The PDK used here is IHP SG13G2 with a modified .lib file: the timing, capacitance and power values were changed, while the .lef, .gds and wire RC files are unchanged. All results below are for the modified .lib, and differ from what the original PDK gives.

`config.mk`:
```
export PLATFORM = ihp-sg13g2
export DESIGN_NAME = render_scheduler_flat
export DESIGN_NICKNAME = d
export VERILOG_FILES = /design/src/rtl/render_scheduler_if.sv /design/src/rtl/render_scheduler.sv /design/src/flat_wrapper.sv
export SDC_FILE = /design/constraint.sdc
export NUM_CORES = 1
export LEC_CHECK = 0
export ABC_CLOCK_PERIOD_IN_PS = 3200
export BUFFER_PORTS_ARGS = -buffer_cell sg13g2_buf_2
export CAP_MARGIN = 20
export CORE_MARGIN = 20
export CORE_UTILIZATION = 30
export CTS_BUF_LIST = sg13g2_buf_4
export CTS_CLUSTER_SIZE = 7
export DETAILED_ROUTE_END_ITERATION = 10
export LIB_FILES = /design/modified/sg13g2_stdcell_typ_1p20V_25C.lib
export SYNTH_ARGS = -nofsm -noshare
export SYNTH_HDL_FRONTEND = slang
export SYNTH_SLANG_ARGS = --single-unit
```
`constraint.sdc`:
```
create_clock -name clock -period 3.2 [get_ports clock]
set_input_delay 0.48 -clock clock [delete_from_list [all_inputs] [get_ports clock]]
set_output_delay 0.48 -clock clock [all_outputs]
set_load 0.005 [all_outputs]
```
`src/rtl/render_scheduler_if.sv`:
```
// Bundle of the game-side inputs and VGA/status outputs of the render scheduler.
// The master modport is the scheduler's view. The slave modport is the game FSM / VGA adapter view.
`timescale 1ns/1ps
interface render_scheduler_if;
  logic       frame_tick;
  logic [7:0] obj0_x;
  logic [6:0] obj0_y;
  logic [2:0] obj0_col;
  logic [7:0] obj1_x;
  logic [6:0] obj1_y;
  logic [2:0] obj1_col;
  logic [7:0] x;
  logic [6:0] y;
  logic [2:0] colour;
  logic       plot;
  logic       busy;
  logic       done;
  logic       collide;
  logic       overrun;

  modport master (
    input  frame_tick, obj0_x, obj0_y, obj0_col, obj1_x, obj1_y, obj1_col,
    output x, y, colour, plot, busy, done, collide, overrun
  );

  modport slave (
    output frame_tick, obj0_x, obj0_y, obj0_col, obj1_x, obj1_y, obj1_col,
    input  x, y, colour, plot, busy, done, collide, overrun
  );
endinterface

```
`src/rtl/render_scheduler.sv`:
```
// Per-frame sequencer sharing one VGA write port between two square sprites:
// it erases both objects at their old positions, draws both at the new positions, then reports collision.
`timescale 1ns/1ps
module render_scheduler #(
  parameter int unsigned SIZE_LOG2 = 2,
  parameter logic [2:0]  BG_COLOUR = 3'd0,
  parameter int unsigned X_MAX     = 159,
  parameter int unsigned Y_MAX     = 119
) (
  input  logic                clock,
  input  logic                resetn,
  render_scheduler_if.master  bus
);

  localparam int unsigned CW = 2 * SIZE_LOG2;
  localparam logic [CW-1:0] CNT_LAST = {CW{1'b1}};
  localparam logic [8:0]    X_LIM    = 9'(X_MAX);
  localparam logic [7:0]    Y_LIM    = 8'(Y_MAX);
  localparam logic [7:0]    SIDE     = 8'(1 << SIZE_LOG2);

  typedef enum logic [2:0] {
    S_IDLE, S_LATCH, S_ERASE0, S_ERASE1, S_DRAW0, S_DRAW1, S_DONE
  } state_t;

  typedef struct packed {
    logic [7:0] x;
    logic [6:0] y;
  } pos_t;

  state_t        state_q, state_d;
  logic [CW-1:0] cnt_q, cnt_d;
  pos_t          new0_q, new0_d, new1_q, new1_d;
  logic [2:0]    col0_q, col0_d, col1_q, col1_d;
  pos_t          prev0_q, prev0_d, prev1_q, prev1_d;
  logic          prev_valid_q, prev_valid_d;
  logic          collide_q, collide_d;
  logic          overrun_q, overrun_d;

  logic [7:0]    base_x_s;
  logic [6:0]    base_y_s;
  logic [2:0]    base_col_s;
  logic          pix_state_s;
  logic [8:0]    sum_x_s;
  logic [7:0]    sum_y_s;
  logic          visible_s;

  function automatic logic [7:0] abs_diff(input logic [7:0] a, input logic [7:0] b);
    return (a >= b) ? (a - b) : (b - a);
  endfunction

  // Unsigned-safe box overlap: both axis distances strictly below the sprite side.
  function automatic logic boxes_overlap(input pos_t a, input pos_t b);
    return (abs_diff(a.x, b.x) < SIDE) &&
           (abs_diff({1'b0, a.y}, {1'b0, b.y}) < SIDE);
  endfunction

  // Pixel decode from registered state only: pick the sprite base, then clip the widened sum.
  always_comb begin
    base_x_s    = 8'd0;
    base_y_s    = 7'd0;
    base_col_s  = 3'd0;
    pix_state_s = 1'b1;
    case (state_q)
      S_ERASE0: begin base_x_s = prev0_q.x; base_y_s = prev0_q.y; base_col_s = BG_COLOUR; end
      S_ERASE1: begin base_x_s = prev1_q.x; base_y_s = prev1_q.y; base_col_s = BG_COLOUR; end
      S_DRAW0:  begin base_x_s = new0_q.x;  base_y_s = new0_q.y;  base_col_s = col0_q;    end
      S_DRAW1:  begin base_x_s = new1_q.x;  base_y_s = new1_q.y;  base_col_s = col1_q;    end
      default:  pix_state_s = 1'b0;
    endcase
    sum_x_s   = {1'b0, base_x_s} + {{(9 - SIZE_LOG2){1'b0}}, cnt_q[SIZE_LOG2-1:0]};
    sum_y_s   = {1'b0, base_y_s} + {{(8 - SIZE_LOG2){1'b0}}, cnt_q[CW-1:SIZE_LOG2]};
    visible_s = (sum_x_s <= X_LIM) && (sum_y_s <= Y_LIM);
  end

  assign bus.plot    = pix_state_s & visible_s;
  assign bus.x       = pix_state_s ? sum_x_s[7:0] : 8'd0;
  assign bus.y       = pix_state_s ? sum_y_s[6:0] : 7'd0;
  assign bus.colour  = pix_state_s ? base_col_s   : 3'd0;
  assign bus.busy    = (state_q != S_IDLE);
  assign bus.done    = (state_q == S_DONE);
  assign bus.collide = collide_q;
  assign bus.overrun = overrun_q;

  // Next-state logic: frame sequencing, pixel counter, and latching of positions and status.
  always_comb begin
    state_d      = state_q;
    cnt_d        = cnt_q;
    new0_d       = new0_q;
    new1_d       = new1_q;
    col0_d       = col0_q;
    col1_d       = col1_q;
    prev0_d      = prev0_q;
    prev1_d      = prev1_q;
    prev_valid_d = prev_valid_q;
    collide_d    = collide_q;
    overrun_d    = overrun_q;

    if (bus.frame_tick && (state_q != S_IDLE)) begin
      overrun_d = 1'b1;
    end else begin
      overrun_d = overrun_q;
    end

    case (state_q)
      S_IDLE: begin
        if (bus.frame_tick) begin
          state_d = S_LATCH;
        end else begin
          state_d = S_IDLE;
        end
      end
      S_LATCH: begin
        new0_d  = '{x: bus.obj0_x, y: bus.obj0_y};
        new1_d  = '{x: bus.obj1_x, y: bus.obj1_y};
        col0_d  = bus.obj0_col;
        col1_d  = bus.obj1_col;
        cnt_d   = {CW{1'b0}};
        state_d = prev_valid_q ? S_ERASE0 : S_DRAW0;
      end
      S_ERASE0, S_ERASE1, S_DRAW0, S_DRAW1: begin
        cnt_d = cnt_q + {{(CW - 1){1'b0}}, 1'b1};
        if (cnt_q == CNT_LAST) begin
          case (state_q)
            S_ERASE0: state_d = S_ERASE1;
            S_ERASE1: state_d = S_DRAW0;
            S_DRAW0:  state_d = S_DRAW1;
            default:  state_d = S_DONE;
          endcase
        end else begin
          state_d = state_q;
        end
      end
      S_DONE: begin
        prev0_d      = new0_q;
        prev1_d      = new1_q;
        prev_valid_d = 1'b1;
        collide_d    = boxes_overlap(new0_q, new1_q);
        state_d      = S_IDLE;
      end
      default: state_d = S_IDLE;
    endcase
  end

  // State and datapath registers; reset abandons any frame in progress.
  always_ff @(posedge clock or negedge resetn) begin
    if (!resetn) begin
      state_q      <= S_IDLE;
      cnt_q        <= {CW{1'b0}};
      new0_q       <= '0;
      new1_q       <= '0;
      col0_q       <= 3'd0;
      col1_q       <= 3'd0;
      prev0_q      <= '0;
      prev1_q      <= '0;
      prev_valid_q <= 1'b0;
      collide_q    <= 1'b0;
      overrun_q    <= 1'b0;
    end else begin
      state_q      <= state_d;
      cnt_q        <= cnt_d;
      new0_q       <= new0_d;
      new1_q       <= new1_d;
      col0_q       <= col0_d;
      col1_q       <= col1_d;
      prev0_q      <= prev0_d;
      prev1_q      <= prev1_d;
      prev_valid_q <= prev_valid_d;
      collide_q    <= collide_d;
      overrun_q    <= overrun_d;
    end
  end

endmodule

```
`src/flat_wrapper.sv`:
```
// flat-port wrapper written by rule: the top's interface ports become plain ports
module render_scheduler_flat 
#(
  parameter int unsigned SIZE_LOG2 = 2,
  parameter logic [2:0]  BG_COLOUR = 3'd0,
  parameter int unsigned X_MAX     = 159,
  parameter int unsigned Y_MAX     = 119
)
  (clock, resetn, bus_frame_tick, bus_obj0_x, bus_obj0_y, bus_obj0_col, bus_obj1_x, bus_obj1_y, bus_obj1_col, bus_x, bus_y, bus_colour, bus_plot, bus_busy, bus_done, bus_collide, bus_overrun);
  render_scheduler_if bus_i ();
  input  logic clock;
  input  logic resetn;
  input wire logic [$bits(bus_i.frame_tick)-1:0] bus_frame_tick;
  input wire logic [$bits(bus_i.obj0_x)-1:0] bus_obj0_x;
  input wire logic [$bits(bus_i.obj0_y)-1:0] bus_obj0_y;
  input wire logic [$bits(bus_i.obj0_col)-1:0] bus_obj0_col;
  input wire logic [$bits(bus_i.obj1_x)-1:0] bus_obj1_x;
  input wire logic [$bits(bus_i.obj1_y)-1:0] bus_obj1_y;
  input wire logic [$bits(bus_i.obj1_col)-1:0] bus_obj1_col;
  output wire logic [$bits(bus_i.x)-1:0] bus_x;
  output wire logic [$bits(bus_i.y)-1:0] bus_y;
  output wire logic [$bits(bus_i.colour)-1:0] bus_colour;
  output wire logic [$bits(bus_i.plot)-1:0] bus_plot;
  output wire logic [$bits(bus_i.busy)-1:0] bus_busy;
  output wire logic [$bits(bus_i.done)-1:0] bus_done;
  output wire logic [$bits(bus_i.collide)-1:0] bus_collide;
  output wire logic [$bits(bus_i.overrun)-1:0] bus_overrun;
  assign bus_i.frame_tick = bus_frame_tick;
  assign bus_i.obj0_x = bus_obj0_x;
  assign bus_i.obj0_y = bus_obj0_y;
  assign bus_i.obj0_col = bus_obj0_col;
  assign bus_i.obj1_x = bus_obj1_x;
  assign bus_i.obj1_y = bus_obj1_y;
  assign bus_i.obj1_col = bus_obj1_col;
  assign bus_x = bus_i.x;
  assign bus_y = bus_i.y;
  assign bus_colour = bus_i.colour;
  assign bus_plot = bus_i.plot;
  assign bus_busy = bus_i.busy;
  assign bus_done = bus_i.done;
  assign bus_collide = bus_i.collide;
  assign bus_overrun = bus_i.overrun;
  render_scheduler #(.SIZE_LOG2(SIZE_LOG2), .BG_COLOUR(BG_COLOUR), .X_MAX(X_MAX), .Y_MAX(Y_MAX)) u_core (.clock(clock), .resetn(resetn), .bus(bus_i));
endmodule
```
`ihp-sg13g2_excerpts/config.mk`:
```
# Excerpt of ihp-sg13g2/config.mk
# A value set with ?= is a default, which the design's own settings replace.
export DONT_USE_CELLS += \
sg13g2_lgcp_1 \
sg13g2_sighold \
sg13g2_slgcp_1 \
sg13g2_dfrbp_2
export IO_PLACER_V ?= Metal2
export IO_PLACER_H ?= Metal3
export CORE_MARGIN ?= 17.5
export PLACE_DENSITY ?= 0.65
export MIN_ROUTING_LAYER    ?= Metal2
export MAX_ROUTING_LAYER    ?= Metal5
```
`ihp-sg13g2_excerpts/tech.lef`:
```
# Excerpt of ihp-sg13g2/lef/sg13g2_tech.lef
LAYER Metal2
  TYPE ROUTING ;
  DIRECTION VERTICAL ;
  PITCH 0.48 ;
  WIDTH 0.20 ;
END Metal2
LAYER Metal3
  TYPE ROUTING ;
  DIRECTION HORIZONTAL ;
  PITCH 0.42 ;
  WIDTH 0.20 ;
END Metal3
LAYER Metal4
  TYPE ROUTING ;
  DIRECTION VERTICAL ;
  PITCH 0.48 ;
  WIDTH 0.20 ;
END Metal4
LAYER Metal5
  TYPE ROUTING ;
  DIRECTION HORIZONTAL ;
  PITCH 0.42 ;
  WIDTH 0.20 ;
END Metal5
# Excerpt of ihp-sg13g2/lef/sg13g2_stdcell.lef
SITE CoreSite
  CLASS CORE ;
  SIZE 0.48 BY 3.78 ;
END CoreSite
```
`ihp-sg13g2_excerpts/setRC.tcl`:
```
# Excerpt of ihp-sg13g2/setRC.tcl
# kohm/um and pF/um, for estimates until the routed wires are extracted.
set_layer_rc -layer Metal2 -resistance 2.53519E-03 -capacitance 1.69121E-04
set_layer_rc -layer Metal3 -resistance 1.54329E-03 -capacitance 1.82832E-04
set_layer_rc -layer Metal4 -resistance 6.31424E-04 -capacitance 1.66454E-04
set_layer_rc -layer Metal5 -resistance 6.84051E-04 -capacitance 8.57431E-05
set_wire_rc -signal -resistance 2.07259E-03 -capacitance 1.73072E-04
set_wire_rc -clock -resistance 2.48603E-03 -capacitance 1.44812E-04
```
`ihp-sg13g2_excerpts/modified/cells.lib`:
```
/* modified .lib: these are not the original PDK's values */
/* Excerpt of the modified library that the flow read. It holds, for a selection of cell families,
   the type with the most instances after synthesis of the first run. Some cells of the worst setup
   path after synthesis of the first run are included. Delay tables are given for some arcs of that
   path, cut to the rows and columns near its slews and loads. Of an arc's conditions, only those
   that set its delay on the path are kept. The other tables are samples, cut to their first index
   points. Other cells, attributes and tables are omitted. */
/* /design/modified/sg13g2_stdcell_typ_1p20V_25C.lib (modified) */
library (sg13g2_stdcell_typ_1p20V_25C) {
  delay_model : table_lookup;
  capacitive_load_unit (1,pf);
  leakage_power_unit : "1pW";
  time_unit : "1ns";
  voltage_unit : "1V";
  input_threshold_pct_fall : 50;
  input_threshold_pct_rise : 50;
  nom_voltage : 1.2;
  output_threshold_pct_fall : 50;
  output_threshold_pct_rise : 50;
  slew_lower_threshold_pct_fall : 20;
  slew_lower_threshold_pct_rise : 20;
  slew_upper_threshold_pct_fall : 80;
  slew_upper_threshold_pct_rise : 80;
  power_lut_template (POWER_7x7ds1) {
    variable_1 : input_transition_time;
    variable_2 : total_output_net_capacitance;
  }
  lu_table_template (TIMING_DELAY_7x7ds1) {
    variable_1 : input_net_transition;
    variable_2 : total_output_net_capacitance;
  }
  power_lut_template (passive_POWER_7x1ds1) {
    variable_1 : input_transition_time;
  }
  cell (sg13g2_a22oi_1) {
    area : 10.8486;
    cell_leakage_power : 95.8169;
    pin (Y) {
      direction : "output";
      function : "!((A1*A2)+(B1*B2))";
      timing () {
        related_pin : "B1";
        timing_sense : negative_unate;
        timing_type : combinational;
        when : "(A1 * !A2)";
        cell_fall (TIMING_DELAY_7x7ds1) {
          index_1 ("0.0186, 0.0966, 0.174");
          index_2 ("0.001, 0.0234, 0.039");
          values ( \
            "0.0616845, 0.208061, 0.308414", \
            "0.102166, 0.266547, 0.368069", \
            "0.126777, 0.316129, 0.42239" \
          );
        }
      }
    }
    pin (A1) {
      direction : "input";
      capacitance : 0.00360019;
    }
    pin (A2) {
      direction : "input";
      capacitance : 0.003591;
    }
    pin (B1) {
      direction : "input";
      capacitance : 0.00352393;
    }
    pin (B2) {
      direction : "input";
      capacitance : 0.00349785;
    }
  }
  cell (sg13g2_and2_1) {
    area : 9.072;
    cell_leakage_power : 144.491;
    pin (X) {
      direction : "output";
      function : "(A*B)";
      timing () {
        related_pin : "A";
        timing_sense : positive_unate;
        timing_type : combinational;
        cell_rise (TIMING_DELAY_7x7ds1) {
          index_1 ("0.0186, 0.0966, 0.174");
          index_2 ("0.001, 0.0234, 0.039");
          values ( \
            "0.0623196, 0.126977, 0.168058", \
            "0.092578, 0.15815, 0.19916", \
            "0.112434, 0.178783, 0.220005" \
          );
        }
      }
    }
    pin (A) {
      direction : "input";
      capacitance : 0.0029748;
    }
    pin (B) {
      direction : "input";
      capacitance : 0.00296726;
    }
  }
  cell (sg13g2_buf_1) {
    area : 7.2576;
    cell_leakage_power : 63.9839;
    pin (X) {
      direction : "output";
      function : "A";
    }
    pin (A) {
      direction : "input";
      capacitance : 0.00221812;
    }
  }
  cell (sg13g2_buf_4) {
    area : 14.5152;
    pin (X) {
      direction : "output";
      function : "A";
      timing () {
        related_pin : "A";
        timing_sense : positive_unate;
        timing_type : combinational;
        cell_rise (TIMING_DELAY_7x7ds1) {
          index_1 ("0.0186, 0.0966");
          index_2 ("0.001, 0.0936");
          values ( \
            "0.11338, 0.234355", \
            "0.180099, 0.302966" \
          );
        }
      }
    }
    pin (A) {
      direction : "input";
      capacitance : 0.00362811;
    }
  }
  cell (sg13g2_dfrbpq_1) {
    area : 48.9888;
    cell_leakage_power : 296.099;
    pin (Q) {
      direction : "output";
      function : "IQ";
      timing () {
        related_pin : "CLK";
        timing_sense : non_unate;
        timing_type : rising_edge;
        cell_rise (TIMING_DELAY_7x7ds1) {
          index_1 ("0.0186, 0.0966");
          index_2 ("0.001, 0.0234");
          values ( \
            "0.189138, 0.268083", \
            "0.234598, 0.314239" \
          );
        }
      }
    }
    pin (CLK) {
      direction : "input";
      capacitance : 0.00332362;
      internal_power () {
        rise_power (passive_POWER_7x1ds1) {
          index_1 ("0.0186, 0.0966, 0.174");
          values ( \
            "0.0113782, 0.0109803, 0.0110075" \
          );
        }
      }
    }
    pin (D) {
      direction : "input";
      capacitance : 0.00170354;
    }
    pin (RESET_B) {
      direction : "input";
      capacitance : 0.00610399;
    }
    ff (IQ,IQN) {
      clear : "RESET_B'";
      clocked_on : "CLK";
      next_state : "D";
    }
  }
  cell (sg13g2_inv_1) {
    area : 5.4432;
    cell_leakage_power : 43.4722;
    pin (Y) {
      direction : "output";
      function : "!(A)";
      timing () {
        related_pin : "A";
        timing_sense : negative_unate;
        timing_type : combinational;
        cell_rise (TIMING_DELAY_7x7ds1) {
          index_1 ("0.0186, 0.0966");
          index_2 ("0.001, 0.0234");
          values ( \
            "0.0199478, 0.08235", \
            "0.0386384, 0.123558" \
          );
        }
      }
    }
    pin (A) {
      direction : "input";
      capacitance : 0.00289612;
    }
  }
  cell (sg13g2_mux2_1) {
    area : 18.144;
    cell_leakage_power : 140.413;
    pin (X) {
      direction : "output";
      function : "(!S*A0)+(S*A1)";
      timing () {
        related_pin : "A0";
        timing_sense : positive_unate;
        timing_type : combinational;
        cell_rise (TIMING_DELAY_7x7ds1) {
          index_1 ("0.0186, 0.0966, 0.174");
          index_2 ("0.001, 0.0234");
          values ( \
            "0.101091, 0.191455", \
            "0.146533, 0.237323", \
            "0.177456, 0.269389" \
          );
        }
      }
      internal_power () {
        related_pin : "S";
        rise_power (POWER_7x7ds1) {
          index_1 ("0.0186, 0.0966, 0.174");
          index_2 ("0.001, 0.0234, 0.039");
          values ( \
            "0.0119813, 0.0124837, 0.01252", \
            "0.0118608, 0.0123377, 0.0124148", \
            "0.0118196, 0.012203, 0.0122844" \
          );
        }
      }
    }
    pin (A0) {
      direction : "input";
      capacitance : 0.00286397;
    }
    pin (A1) {
      direction : "input";
      capacitance : 0.00297115;
    }
    pin (S) {
      direction : "input";
      capacitance : 0.00520182;
    }
  }
  cell (sg13g2_nand2_1) {
    area : 7.2576;
    cell_leakage_power : 80.4331;
    pin (Y) {
      direction : "output";
      function : "!(A*B)";
    }
    pin (A) {
      direction : "input";
      capacitance : 0.00421346;
    }
    pin (B) {
      direction : "input";
      capacitance : 0.00434806;
    }
  }
  cell (sg13g2_nand4_1) {
    area : 10.8864;
    pin (Y) {
      direction : "output";
      function : "!(A*B*C*D)";
      timing () {
        related_pin : "D";
        timing_sense : negative_unate;
        timing_type : combinational;
        cell_fall (TIMING_DELAY_7x7ds1) {
          index_1 ("0.174, 0.3294");
          index_2 ("0.001, 0.0234");
          values ( \
            "0.14927, 0.369854", \
            "0.179938, 0.417738" \
          );
        }
      }
    }
    pin (A) {
      direction : "input";
      capacitance : 0.0041917;
    }
    pin (B) {
      direction : "input";
      capacitance : 0.0043951;
    }
    pin (C) {
      direction : "input";
      capacitance : 0.00442244;
    }
    pin (D) {
      direction : "input";
      capacitance : 0.00437904;
    }
  }
  cell (sg13g2_nor2_1) {
    area : 7.2576;
    cell_leakage_power : 71.3142;
    pin (Y) {
      direction : "output";
      function : "!(A+B)";
    }
    pin (A) {
      direction : "input";
      capacitance : 0.00367922;
    }
    pin (B) {
      direction : "input";
      capacitance : 0.00353206;
    }
  }
  cell (sg13g2_nor3_1) {
    area : 9.072;
    pin (Y) {
      direction : "output";
      function : "!(A+B+C)";
      timing () {
        related_pin : "C";
        timing_sense : negative_unate;
        timing_type : combinational;
        cell_rise (TIMING_DELAY_7x7ds1) {
          index_1 ("0.174, 0.3294, 0.6408");
          index_2 ("0.001, 0.0234");
          values ( \
            "0.151344, 0.495566", \
            "0.187505, 0.589474", \
            "0.239711, 0.742992" \
          );
        }
      }
    }
    pin (A) {
      direction : "input";
      capacitance : 0.00364329;
    }
    pin (B) {
      direction : "input";
      capacitance : 0.00365693;
    }
    pin (C) {
      direction : "input";
      capacitance : 0.0035075;
    }
  }
  cell (sg13g2_o21ai_1) {
    area : 9.072;
    cell_leakage_power : 106.378;
    pin (Y) {
      direction : "output";
      function : "!((A1+A2)*B1)";
      timing () {
        related_pin : "B1";
        timing_sense : negative_unate;
        timing_type : combinational;
        when : "(!A1 * A2)";
        cell_rise (TIMING_DELAY_7x7ds1) {
          index_1 ("0.0186, 0.0966");
          index_2 ("0.001, 0.0234");
          values ( \
            "0.0251628, 0.0997085", \
            "0.0479923, 0.141366" \
          );
        }
      }
      internal_power () {
        related_pin : "B1";
        rise_power (POWER_7x7ds1) {
          index_1 ("0.0186, 0.0966");
          index_2 ("0.001, 0.0234");
          values ( \
            "0.00208863, 0.002722", \
            "0.00189948, 0.00243091" \
          );
        }
      }
    }
    pin (A1) {
      direction : "input";
      capacitance : 0.00323669;
    }
    pin (A2) {
      direction : "input";
      capacitance : 0.00320698;
    }
    pin (B1) {
      direction : "input";
      capacitance : 0.00308124;
    }
  }
  cell (sg13g2_or3_1) {
    area : 12.7008;
    cell_leakage_power : 130.458;
    pin (X) {
      direction : "output";
      function : "(A+B+C)";
      timing () {
        related_pin : "A";
        timing_sense : positive_unate;
        timing_type : combinational;
        cell_rise (TIMING_DELAY_7x7ds1) {
          index_1 ("0.0186, 0.0966");
          index_2 ("0.001, 0.0234");
          values ( \
            "0.0632653, 0.129553", \
            "0.103333, 0.170007" \
          );
        }
      }
    }
    pin (A) {
      direction : "input";
      capacitance : 0.00350221;
    }
    pin (B) {
      direction : "input";
      capacitance : 0.0034123;
    }
    pin (C) {
      direction : "input";
      capacitance : 0.00324416;
    }
  }
  cell (sg13g2_xnor2_1) {
    area : 14.5152;
    cell_leakage_power : 206.453;
    pin (Y) {
      direction : "output";
      function : "!(A^B)";
      timing () {
        related_pin : "A";
        timing_sense : positive_unate;
        timing_type : combinational;
        when : "B";
        cell_rise (TIMING_DELAY_7x7ds1) {
          index_1 ("0.174, 0.3294");
          index_2 ("0.001, 0.0234");
          values ( \
            "0.138867, 0.216649", \
            "0.17287, 0.25311" \
          );
        }
      }
    }
    pin (A) {
      direction : "input";
      capacitance : 0.0062964;
    }
    pin (B) {
      direction : "input";
      capacitance : 0.00569891;
    }
  }
}
```
(results with the modified .lib)
# Cells and area after synthesis of the first run, for the excerpt's cell types
# cell count area_um2
set synth_cell_usage {}
lappend synth_cell_usage {dfrbpq_1 76 3723.1}
lappend synth_cell_usage {nand2_1 65 471.7}
lappend synth_cell_usage {o21ai_1 63 571.5}
lappend synth_cell_usage {mux2_1 46 834.6}
lappend synth_cell_usage {a22oi_1 26 282.1}
lappend synth_cell_usage {nor2_1 25 181.4}
lappend synth_cell_usage {inv_1 24 130.6}
lappend synth_cell_usage {buf_1 23 166.9}
lappend synth_cell_usage {xnor2_1 17 246.8}
lappend synth_cell_usage {nor3_1 12 108.9}
lappend synth_cell_usage {and2_1 11 99.8}
lappend synth_cell_usage {nand4_1 5 54.4}
lappend synth_cell_usage {buf_4 4 58.1}
lappend synth_cell_usage {or3_1 4 50.8}
lappend synth_cell_usage {{types not in the excerpt (27)} 156 2023.1}
lappend synth_cell_usage {total 557 9003.9}

# Worst setup path after synthesis of the first run, arc by arc
# No wires, ideal clock.
dict set report synth_path_start {
  path_kind {register to output}
  launch_clk_at_ns 0.0000
}
# cell arc edge_in_out input_slew_ns fanout load_cap_pF arc_delay_ns out_arrival_ns
set synth_path_arcs {}
lappend synth_path_arcs {dfrbpq_1 CLK->Q rise->rise 0.0000 1 0.0085 0.2048 0.2048}
lappend synth_path_arcs {buf_8 A->X rise->rise 0.0558 7 0.0286 0.1356 0.3404}
lappend synth_path_arcs {nor2b_2 B_N->Y rise->rise 0.0469 2 0.0073 0.1743 0.5147}
lappend synth_path_arcs {nor2b_1 B_N->Y rise->rise 0.0832 1 0.0038 0.1822 0.6968}
lappend synth_path_arcs {buf_4 A->X rise->rise 0.0922 8 0.0303 0.2152 0.9120}
lappend synth_path_arcs {a22oi_1 B1->Y rise->fall 0.0790 2 0.0074 0.1387 1.0507}
lappend synth_path_arcs {a21o_1 A2->X fall->fall 0.1215 4 0.0166 0.2898 1.3405}
lappend synth_path_arcs {a21o_1 A2->X fall->fall 0.1062 1 0.0030 0.2203 1.5608}
lappend synth_path_arcs {o21ai_1 B1->Y fall->rise 0.0445 3 0.0149 0.0830 1.6437}
lappend synth_path_arcs {nand4_1 D->Y rise->fall 0.1793 4 0.0160 0.2989 1.9426}
lappend synth_path_arcs {nor3_1 C->Y fall->rise 0.2510 1 0.0063 0.2580 2.2006}
lappend synth_path_arcs {xnor2_1 A->Y rise->rise 0.2360 1 0.0050 0.1665 2.3671}
dict set report synth_capture {
  arrival_ns 2.3671
  required_ns 2.7200
  slack_ns 0.3529
}

(results with the modified .lib)
==> results of run 1 <==
[synth_stat cells, types with 15 or more instances]
cell and count:
dfrbpq_1 76, buf_1 23, nor2_1 25, nor2b_1 19, a22oi_1 26, a21oi_1 18, mux2_1 46, nand2b_1 15
nand2_1 65, xnor2_1 17, inv_1 24, o21ai_1 63
[power by group]
part | internal (mW) | switching, mW
Sequential | 1.69 | 0.260
Clock | 0.193 | 0.236
Combinational | 1.06 | 1.20
Total | 2.95 | 1.70
[routing by layer]
metal / global-route usage (%) / up-vias / share of wire [%]
Metal4: 0.0687 / 5 / 4.7
Metal3: 9.48 / 104 / 47
Metal1: - / 2222 / -
Metal2: 13.2 / 1901 / 48
Metal5: 0 / - / 0.24
[stage by stage]
step                area (µm²)  setup slack [ns]  std cells
CTS                       9840            -0.155        669
floorplan                 9000             0.353        557
finish                    9910           -0.0834        674
global placement          9340            0.0507        633
detailed placement        9340           0.00967        633
global route              9910            -0.393        674
[tightest hold or removal path, cell delays in order]
cell     delay (ns)
buf_2          0.10
nand2_1        0.04
o21ai_1        0.04
[timing repair]
action,4_1_cts,5_1_grt
gates resized for setup,24,8
setup endpoints to repair,9,12
setup buffers,15,6
pin swaps,11,11
[worst min path at each step]
stage,from,to,slack (ns),depth (start not counted)
floorplan,u_core.cnt_q[3]$_DFFE_PN0P_,u_core.cnt_q[3]$_DFFE_PN0P_,0.32,2
global placement,u_core.cnt_q[3]$_DFFE_PN0P_,u_core.cnt_q[3]$_DFFE_PN0P_,0.33,2
detailed placement,u_core.prev0_q[12]$_DFFE_PN0P_,u_core.prev0_q[12]$_DFFE_PN0P_,0.34,2
CTS,bus_obj0_y[5],u_core.new0_q[5]$_DFFE_PN0P_,0.15,3
global route,bus_obj0_x[5],u_core.new0_q[12]$_DFFE_PN0P_,0.12,3
finish,bus_obj1_x[3],u_core.new1_q[10]$_DFFE_PN0P_,0.18,3
[cells by family (layout without fill, tap and decap cells)]
group           Yosys count  in the layout
simple gates            200            200
compound gates          136            136
mux                      47             47
buf+inv                  72            189
xor+xnor                 26             26
flops                    76             76
[cells in the final DEF, fill, tap and decap left out, types with 3 or more instances in the layout]
master    netlist  routed
a21o_1         12      12
a21oi_1        18      18
a21oi_2         3       3
a221oi_1       14      14
a22oi_1        26      26
and2_1         11      10
buf_1          23      62
buf_2           7      77
buf_4           4      22
buf_8           9       3
dfrbpq_1       76      73
dfrbpq_2        0       3
inv_1          24      24
mux2_1         46      46
nand2_1        65      63
nand2b_1       15      15
nand3_1        14      14
nand3b_1        4       4
nand4_1         5       5
nor2_1         25      24
nor2b_1        19      14
nor2b_2         5      10
nor3_1         12      10
nor4_2          3       3
o21ai_1        63      63
or2_1           3       3
or2_2           3       3
or3_1           4       4
xnor2_1        17      17
xor2_1          9       9
[state kept, by name (all words and copies together), names as in the netlist]
name / count
u_core.bus.collide: 1
u_core.bus.overrun: 1
u_core.cnt_q: 4
u_core.col0_q: 3
u_core.col1_q: 3
u_core.new0_q: 15
u_core.new1_q: 15
u_core.prev0_q: 15
u_core.prev1_q: 15
u_core.prev_valid_q: 1
u_core.state_q: 3
[cell type report]
class	instances	area, µm²
fill	1958	19500
multi-input combinational	409	4500
sequential	76	3730
timing repair buffer	143	1230
clock buffer	21	305
inverter	25	149
==> impl_metrics.py, run 1 <==
metrics = {
    "placement": {
        "port_buffers": 61,
        "dp_hpwl_um": 14800,
        "place_congestion": 0.478,
    },
    "hold_path": {
        "min-delay-path-class": "input port to flip-flop",
    },
    "clocking": {
        "ctsHoldBuffers": 0,
        "cts_sinks": 76,
        "cts_tree": "built",
        "cts_root_buf": "buf_4",
        "clock_tree.buffer_depth": 2,
        "insertion_delay_ns": 0.51,
        "clkTransAtPathRegs_ns": 0.08,
        "cts_buffers": 17,
        "cts_max_level": 4,
    },
    "worst_setup_path": {
        "critPathMaxFanout": 7,
        "crit_chain": "nor2b_2 -> buf_2 -> a22oi_1 -> and2_1 -> or3_1 -> a21o_1 -> o21ai_1 -> nor2b_2 -> and2_2 -> nand3_1 -> xnor2_1 -> buf_2",
        "worstSetupStartpointType": "flip-flop",
        "crit_type": "flip-flop to primary output",
        "worstPathArrival_ns": 2.80,
        "path_buf_inv": 2,
        "required_ns": 2.72,
        "critPathCapture": "bus_y[6]",
        "reg2reg_depth": 10,
        "crit_start": "u_core.state_q[1]$_DFFE_PN0P_",
        "crit_family": "simple AND/OR/NAND/NOR gates",
        "timing.rr.end": "u_core.bus.collide$_DFFE_PN0P_",
        "end_kind": "primary output",
        "ff2ff_setup_slack_ns": 0.23,
        "slowest_stage": "dfrbpq_2",
        "slowest_delay_ns": 0.31,
        "critical_path_depth": 12,
        "timing.rr.start": "u_core.new0_q[4]$_DFFE_PN0P_",
    },
    "routing": {
        "detail-route-antenna-nets": 0,
        "avgViaCountPerCell": 6.28,
        "drt_iter0_drc": 177,
        "dr_wl_metal3_um": 8700,
        "vias": 4232,
        "wire_per_inst_um": 27.6,
        "dr.pass1.iters": 4,
        "drc": 0,
        "wl_metal2_um": 9020,
        "wl_metal4_um": 870,
        "wirelength_um": 18600,
    },
    "sta": {
        "drv_fanout": 1,
        "tns_ns": -0.416,
        "fin_worst_skew_ns": 0.0110,
        "worst_slack_ns": -0.0834,
        "fmax_ghz": 0.305,
        "fin_worst_hold_slack_ns": 0.182,
        "relSlewSlack_pct": 78.9,
        "finalHoldViolCount": 0,
        "period_share_pct": 103,
        "fin_crit_ns": 3.28,
        "drv_slew": 0,
        "rsz0062_at_grt": "yes",
        "tightest_slew_ns": 0.529,
        "finalSetupViolCount": 9,
    },
    "power": {
        "leakage_nw": 869,
        "p_total_mw": 4.65,
        "p_per_area_mw_per_mm2": 469,
        "vdd_drop_max_uv": 5760,
    },
    "cells_and_area": {
        "area_growth_pct": 10.1,
        "diodes": 0,
        "final_util_pct": 33.7,
        "drive_gt1_share_pct": 20.5,
        "nNetsFinal": 711,
    },
    "outcome": {
        "status": "complete, but fails checks",
        "violations": "max-fanout violations, negative setup slack",
    },
    "floorplan": {
        "dieWidth_um": 213,
        "tap_cells": 0,
        "die_h_um": 213,
        "start_util_pct": 30.6,
        "io_pins": 62,
        "die-area_mm2": 0.0455,
        "coreArea_mm2": 0.0294,
        "placementRows": 45,
    },
    "synthesis": {
        "synth_top_area_cell": "dfrbpq_1",
        "synth_comb_area_leader": "simple AND/OR/NAND/NOR gates",
        "synthMuxAreaShare_pct": 9.49,
        "synth.distinct_cells": 41,
        "yosys_most_used_dff": "dfrbpq_1",
        "synth_seq_cells": 76,
        "ys_warn_count": 1,
        "seq_area_frac_synth_pct": 41.4,
        "synth-simple-area-share_pct": 20.0,
        "yosys-top-cells-area": "dfrbpq_1 41%, mux2_1 9.3%, o21ai_1 6.3%, nand2_1 5.2%, a22oi_1 3.1%",
        "synthXorXnorAreaFrac_pct": 4.19,
        "syn_inst": 557,
        "synth-compound-area-share_pct": 15.7,
        "syn_area_mm2": 0.00900,
        "syn_area_per_cell_um2": 16.2,
        "synth_fp_nets": 596,
        "yosysTopAreaCellShare_pct": 41.4,
    },
    "flow_run": {
        "drv_cap": 0,
    },
    "global_routing": {
        "grt-ovfl-total": 0,
        "grt_usage_pct": 5.58,
        "grt_max_degree": 17,
        "grt_pass1_wl_um": 28800,
        "antenna_found_initial": 0,
        "grt_pass1_vias": 4361,
    },
}
No activity file was read; power rests on OpenSTA's default activity.
==> run 2: changes to the inputs <==
ABC_CLOCK_PERIOD_IN_PS = 3300   (was 3200)
clock period = 3.3 ns   (was 3.2 ns; I/O delays follow)
(results with the modified .lib)
==> run 2 against run 1 <==
Effect of this change:
- the flow still finishes with violations (max-fanout violations, negative setup slack)
- critical path type unchanged
- combinational power is 4% lower
- first-iteration DRC count increased by 7.9%
- cell count shrank 1.0%
- clock-buffer cell count unchanged
- clock skew fell by 0.0010 ns
- cell area down 0.33%
- routed wire length fell by 2.5%
- highest routed layer is now Metal4
- hold slack worse by 0.0030 ns
- critical endpoint is now bus_x[7]
- worst setup slack gained 0.041 ns
- non-clock buffer count down 7
- register-to-register slack better by 0.07 ns
- utilization fell by 0.11 points
==> impl_metrics.py, run 2 (synthesized netlist as in run 1, its figures left out) <==
metrics = {
    "clocking": {
        "clkTransAtPathRegs_ns": 0.08,
        "cts_tree": "built",
        "clock_tree.buffer_depth": 2,
        "cts_buffers": 17,
        "cts_root_buf": "buf_4",
        "cts_sinks": 76,
        "cts_max_level": 4,
        "ctsHoldBuffers": 0,
        "insertion_delay_ns": 0.52,
    },
    "floorplan": {
        "coreArea_mm2": 0.0294,
        "die_h_um": 213,
        "io_pins": 62,
        "placementRows": 45,
        "dieWidth_um": 213,
        "die-area_mm2": 0.0455,
        "start_util_pct": 30.6,
        "tap_cells": 0,
    },
    "global_routing": {
        "grt_max_degree": 17,
        "grt-ovfl-total": 0,
        "grt_pass1_vias": 4312,
        "grt_usage_pct": 5.41,
        "antenna_found_initial": 0,
        "grt_pass1_wl_um": 28000,
    },
    "worst_setup_path": {
        "required_ns": 2.80,
        "end_kind": "primary output",
        "crit_type": "flip-flop to primary output",
        "path_buf_inv": 2,
        "crit_family": "simple AND/OR/NAND/NOR gates",
        "slowest_delay_ns": 0.29,
        "slowest_stage": "a21o_1",
        "crit_chain": "nor2b_2 -> nor2b_2 -> a22oi_1 -> a21o_1 -> a21o_1 -> o21ai_1 -> nand4_1 -> buf_2 -> nor3_2 -> xnor2_1 -> buf_2",
        "worstPathArrival_ns": 2.85,
        "worstSetupStartpointType": "flip-flop",
        "critPathMaxFanout": 5,
    },
    "power": {
        "leakage_nw": 872,
        "p_per_area_mw_per_mm2": 455,
        "vdd_drop_max_uv": 8460,
    },
    "outcome": {
        "violations": "max-fanout violations, negative setup slack",
        "status": "complete, but fails checks",
    },
    "sta": {
        "tightest_slew_ns": 0.443,
        "finalSetupViolCount": 2,
        "worst_slack_ns": -0.0422,
        "drv_fanout": 1,
        "finalHoldViolCount": 0,
        "fin_crit_ns": 3.34,
        "rsz0062_at_grt": "yes",
        "fin_worst_skew_ns": 0.00996,
        "drv_slew": 0,
        "relSlewSlack_pct": 82.3,
        "period_share_pct": 101,
        "fmax_ghz": 0.299,
    },
    "routing": {
        "wl_metal4_um": 355,
        "wl_metal2_um": 9100,
        "drt_iter0_drc": 191,
        "wire_per_inst_um": 27.2,
        "dr_wl_metal3_um": 8720,
        "dr.pass1.iters": 4,
        "drc": 0,
        "detail-route-antenna-nets": 0,
        "wirelength_um": 18200,
        "vias": 4199,
        "avgViaCountPerCell": 6.30,
    },
    "cells_and_area": {
        "layout_commonest_cell": "dfrbpq_1",
        "area_growth_pct": 9.71,
        "final_cell_mix": "73 x dfrbpq_1, 69 x buf_2, 63 x nand2_1, 63 x o21ai_1, 61 x buf_1",
        "fillCellCount": 1946,
        "fin_area_mm2": 0.00988,
        "nNetsFinal": 704,
        "final_util_pct": 33.6,
        "final_cells": 667,
        "multi_input_area_mm2": 0.00451,
        "drive_gt1_share_pct": 20.1,
        "diodes": 0,
        "regArea_mm2": 0.00373,
    },
    "hold_path": {
        "min-delay-path-class": "input port to flip-flop",
    },
    "placement": {
        "dp_hpwl_um": 14300,
        "port_buffers": 61,
        "dpl.cell_count": 629,
        "place_congestion": 0.480,
        "postPlaceCellArea_mm2": 0.00930,
    },
    "flow_run": {
        "drv_cap": 0,
    },
}
run 2: path summary, 6_finish.rpt:
| path | to | start | slack [ns] | cells after the start |
|---|---|---|---|---|
| worst max register to register | u_core.bus.collide$_DFFE_PN0P_ | u_core.new1_q[4]$_DFFE_PN0P_ | 0.30 | 10 |
| min in group asynchronous | u_core.new0_q[3]$_DFFE_PN0P_ | resetn | 0.38 | 1 |
| worst max-delay path | bus_x[7] | u_core.state_q[2]$_DFFE_PN0P_ | -0.04 | 11 |
| max in group asynchronous | u_core.prev1_q[13]$_DFFE_PN0P_ | resetn | 1.89 | 3 |
| worst min-delay path | u_core.new1_q[10]$_DFFE_PN0P_ | bus_obj1_x[3] | 0.18 | 3 |
| worst min register to register | u_core.prev0_q[12]$_DFFE_PN0P_ | u_core.prev0_q[12]$_DFFE_PN0P_ | 0.36 | 2 |
run 2: per-stage QoR:
stage               setup slack [ns]  hold WS [ns]  setup TNS (ns)  power (mW)
floorplan                      0.438         0.318               0        3.65
global placement               0.188         0.331               0        4.01
detailed placement             0.135         0.335               0        4.02
CTS                          -0.0258         0.150         -0.0661        4.47
global route                  -0.283         0.104           -1.75        4.79
finish                       -0.0422         0.179         -0.0696        4.50
run 2: where the power goes:
| group | internal (mW) | switching [mW] |
|---|---|---|
| logic | 1.03 | 1.15 |
| registers | 1.64 | 0.256 |
| clock network | 0.188 | 0.234 |
| total | 2.85 | 1.64 |
run 2: area by class of cell:
type                       count  share of cell area [%]
inverter                      25                    1.51
multi-input combinational    409                    45.6
clock buffer                  21                    3.09
sequential                    76                    37.7
timing repair buffer         136                    12.1
run 2: what timing repair did:
item,in CTS,in global routing
pin swaps,7,11
setup endpoints to repair,9,10
setup buffers,9,8
resized for setup,22,15
run 2: per-layer routing:
layer,share of wire [%],global-route usage [%],vias to the layer above
Metal5,0,0,-
Metal4,2.0,0.0294,0
Metal3,48,9.27,70
Metal2,50,12.7,1913
Metal1,-,-,2216
run 2: worst register-to-register path, stage by stage (launching register included):
cell      delay [ns]
dfrbpq_1        0.42
xor2_1          0.27
nor4_2          0.35
nand4_1         0.27
nand3_1         0.18
a21oi_2         0.17
a221oi_1        0.33
a221oi_1        0.28
nor4_2          0.26
nand4_1         0.18
o21ai_1         0.13
==> run 3: changes to the inputs <==
CORE_ASPECT_RATIO = 0.5   (was default)
(results with the modified .lib)
==> run 3 against run 2 <==
Effect of this change:
- the run ends with max-fanout violations unresolved
- register-to-register slack got worse by 0.03 ns
- cell count shrank 0.15%
- worst setup slack improved by 0.045 ns
- largest cell class unchanged
- via count increased by 1.8%
- routed wire length up 3.1%
- cell area is 0.24% lower
- die area is 1.9% higher
- clock power about the same
- flip-flop and latch count unchanged
- global-route usage hardly changed
- hold slack improved by 0.0078 ns
==> impl_metrics.py, run 3 (synthesized netlist as in run 1, its figures left out) <==
metrics = {
    "worst_setup_path": {
        "worstSetupStartpointType": "flip-flop",
        "worstPathArrival_ns": 2.80,
        "end_kind": "primary output",
        "ff2ff_setup_slack_ns": 0.27,
        "crit_type": "flip-flop to primary output",
        "critPathMaxFanout": 7,
        "required_ns": 2.80,
    },
    "global_routing": {
        "grt_usage_pct": 5.38,
        "grt_max_degree": 17,
        "antenna_found_initial": 0,
        "grt_pass1_wl_um": 28800,
        "grt_pass1_vias": 4344,
        "grt-ovfl-total": 0,
    },
    "cells_and_area": {
        "final_util_pct": 34.4,
        "multi_input_area_mm2": 0.00450,
        "drive_gt1_share_pct": 20.0,
        "regArea_mm2": 0.00373,
        "final_cells": 666,
        "final_cell_mix": "73 x dfrbpq_1, 68 x buf_2, 65 x nand2_1",
        "layout_commonest_cell": "dfrbpq_1",
        "fin_area_mm2": 0.00986,
        "diodes": 0,
        "area_growth_pct": 9.45,
        "fillCellCount": 1854,
        "nNetsFinal": 703,
    },
    "power": {
        "power.switching_mw": 1.68,
        "intPower_mw": 2.85,
        "leakage_nw": 848,
        "p_total_mw": 4.54,
        "sequentialPowerShare_pct": 42.2,
        "combPwrFrac_pct": 48.5,
        "p_per_area_mw_per_mm2": 460,
        "p_clk_share_pct": 9.3,
        "swShare_pct": 37.1,
        "vdd_drop_max_uv": 6480,
    },
    "clocking": {
        "insertion_delay_ns": 0.51,
        "cts_root_buf": "buf_4",
        "clkTransAtPathRegs_ns": 0.08,
        "clock_tree.buffer_depth": 2,
        "cts_max_level": 4,
        "cts_tree": "built",
        "cts_sinks": 76,
        "cts_buffers": 17,
    },
    "sta": {
        "fin_crit_ns": 3.30,
        "period_share_pct": 99.9,
        "finalSetupViolCount": 0,
        "finalHoldViolCount": 0,
        "tightest_slew_ns": 0.553,
        "relSlewSlack_pct": 77.9,
        "fin_worst_skew_ns": 0.0131,
        "worst_slack_ns": 0.00241,
        "drv_fanout": 1,
        "fin_worst_hold_slack_ns": 0.187,
        "rsz0062_at_grt": "yes",
        "tns_ns": 0,
        "fmax_ghz": 0.303,
        "drv_slew": 0,
    },
    "routing": {
        "detail-route-antenna-nets": 0,
        "drt_iter0_drc": 232,
        "drc": 0,
        "wire_per_inst_um": 28.1,
        "dr.pass1.iters": 4,
        "vias": 4276,
        "avgViaCountPerCell": 6.42,
        "wirelength_um": 18700,
    },
    "floorplan": {
        "dieWidth_um": 285,
        "coreArea_mm2": 0.0287,
        "start_util_pct": 31.4,
        "die-area_mm2": 0.0463,
        "die_h_um": 163,
        "tap_cells": 0,
        "io_pins": 62,
        "placementRows": 31,
    },
    "placement": {
        "place_congestion": 0.469,
        "dp_hpwl_um": 14700,
        "postPlaceCellArea_mm2": 0.00926,
        "pre_cts_ws_ns": 0.0704,
        "dpl.cell_count": 621,
        "port_buffers": 61,
    },
    "outcome": {
        "violations": "max-fanout violations",
        "status": "complete, but fails checks",
    },
    "flow_run": {
        "drv_cap": 0,
    },
    "hold_path": {
        "min-delay-path-class": "input port to flip-flop",
    },
}
==> run 3: routing by layer <==
| metal | vias up | global-route usage, % | part of all wire (%) | routed length [µm] |
|---|---|---|---|---|
| Metal1 | 2213 | - | - | - |
| Metal2 | 1990 | 13.1 | 54 | 10100 |
| Metal3 | 73 | 8.88 | 45 | 8350 |
| Metal4 | 0 | 0 | 1.3 | 235 |
| Metal5 | - | 0 | 0 | 0 |
==> run 3: final timing paths <==
check,start,endpoint,cells past startpoint
worst max-delay path,u_core.state_q[2]$_DFFE_PN0P_,bus_x[7],11
worst min-delay path,bus_obj1_y[6],u_core.new1_q[6]$_DFFE_PN0P_,3
worst max register to register,u_core.new1_q[5]$_DFFE_PN0P_,u_core.bus.collide$_DFFE_PN0P_,10
worst min register to register,u_core.prev1_q[10]$_DFFE_PN0P_,u_core.prev1_q[10]$_DFFE_PN0P_,2
max in group asynchronous,resetn,u_core.new1_q[7]$_DFFE_PN0P_,3
min in group asynchronous,resetn,u_core.new1_q[11]$_DFFE_PN0P_,1
==> run 3: repair_timing <==
action / CTS / global route
setup buffers: 13 / 11
setup endpoints to repair: 10 / 10
resized for setup: 21 / 8
pin swaps: 6 / 8
hold buffers: 0 / 0
==> run 3: power by group through the flow <==
stage                     Combinational [mW]  Clock, mW  Sequential, mW
after detailed placement                2.11          0            1.94
after floorplan                         1.90          0            1.74
after global routing                    2.39      0.472            1.95
final                                   2.20      0.421            1.91
after CTS                               2.16      0.432            1.91
after global placement                  2.08          0            1.93
==> run 3: final cells by class <==
| class | instances | area share, % |
|---|---|---|
| Multi-Input combinational cell | 409 | 45.7 |
| Timing Repair Buffer | 135 | 11.9 |
| Sequential cell | 76 | 37.8 |
| Inverter | 25 | 1.51 |
| Clock buffer | 21 | 3.09 |
==> run 3: worst max-delay path: stages (launching register included) <==
cell	delay, ns
dfrbpq_2	0.31
nor2b_2	0.21
nor2b_2	0.22
a22oi_1	0.16
a21o_1	0.29
a21o_1	0.21
o21ai_1	0.07
nand4_1	0.14
buf_2	0.21
nor3_2	0.16
xnor2_1	0.15
buf_2	0.18
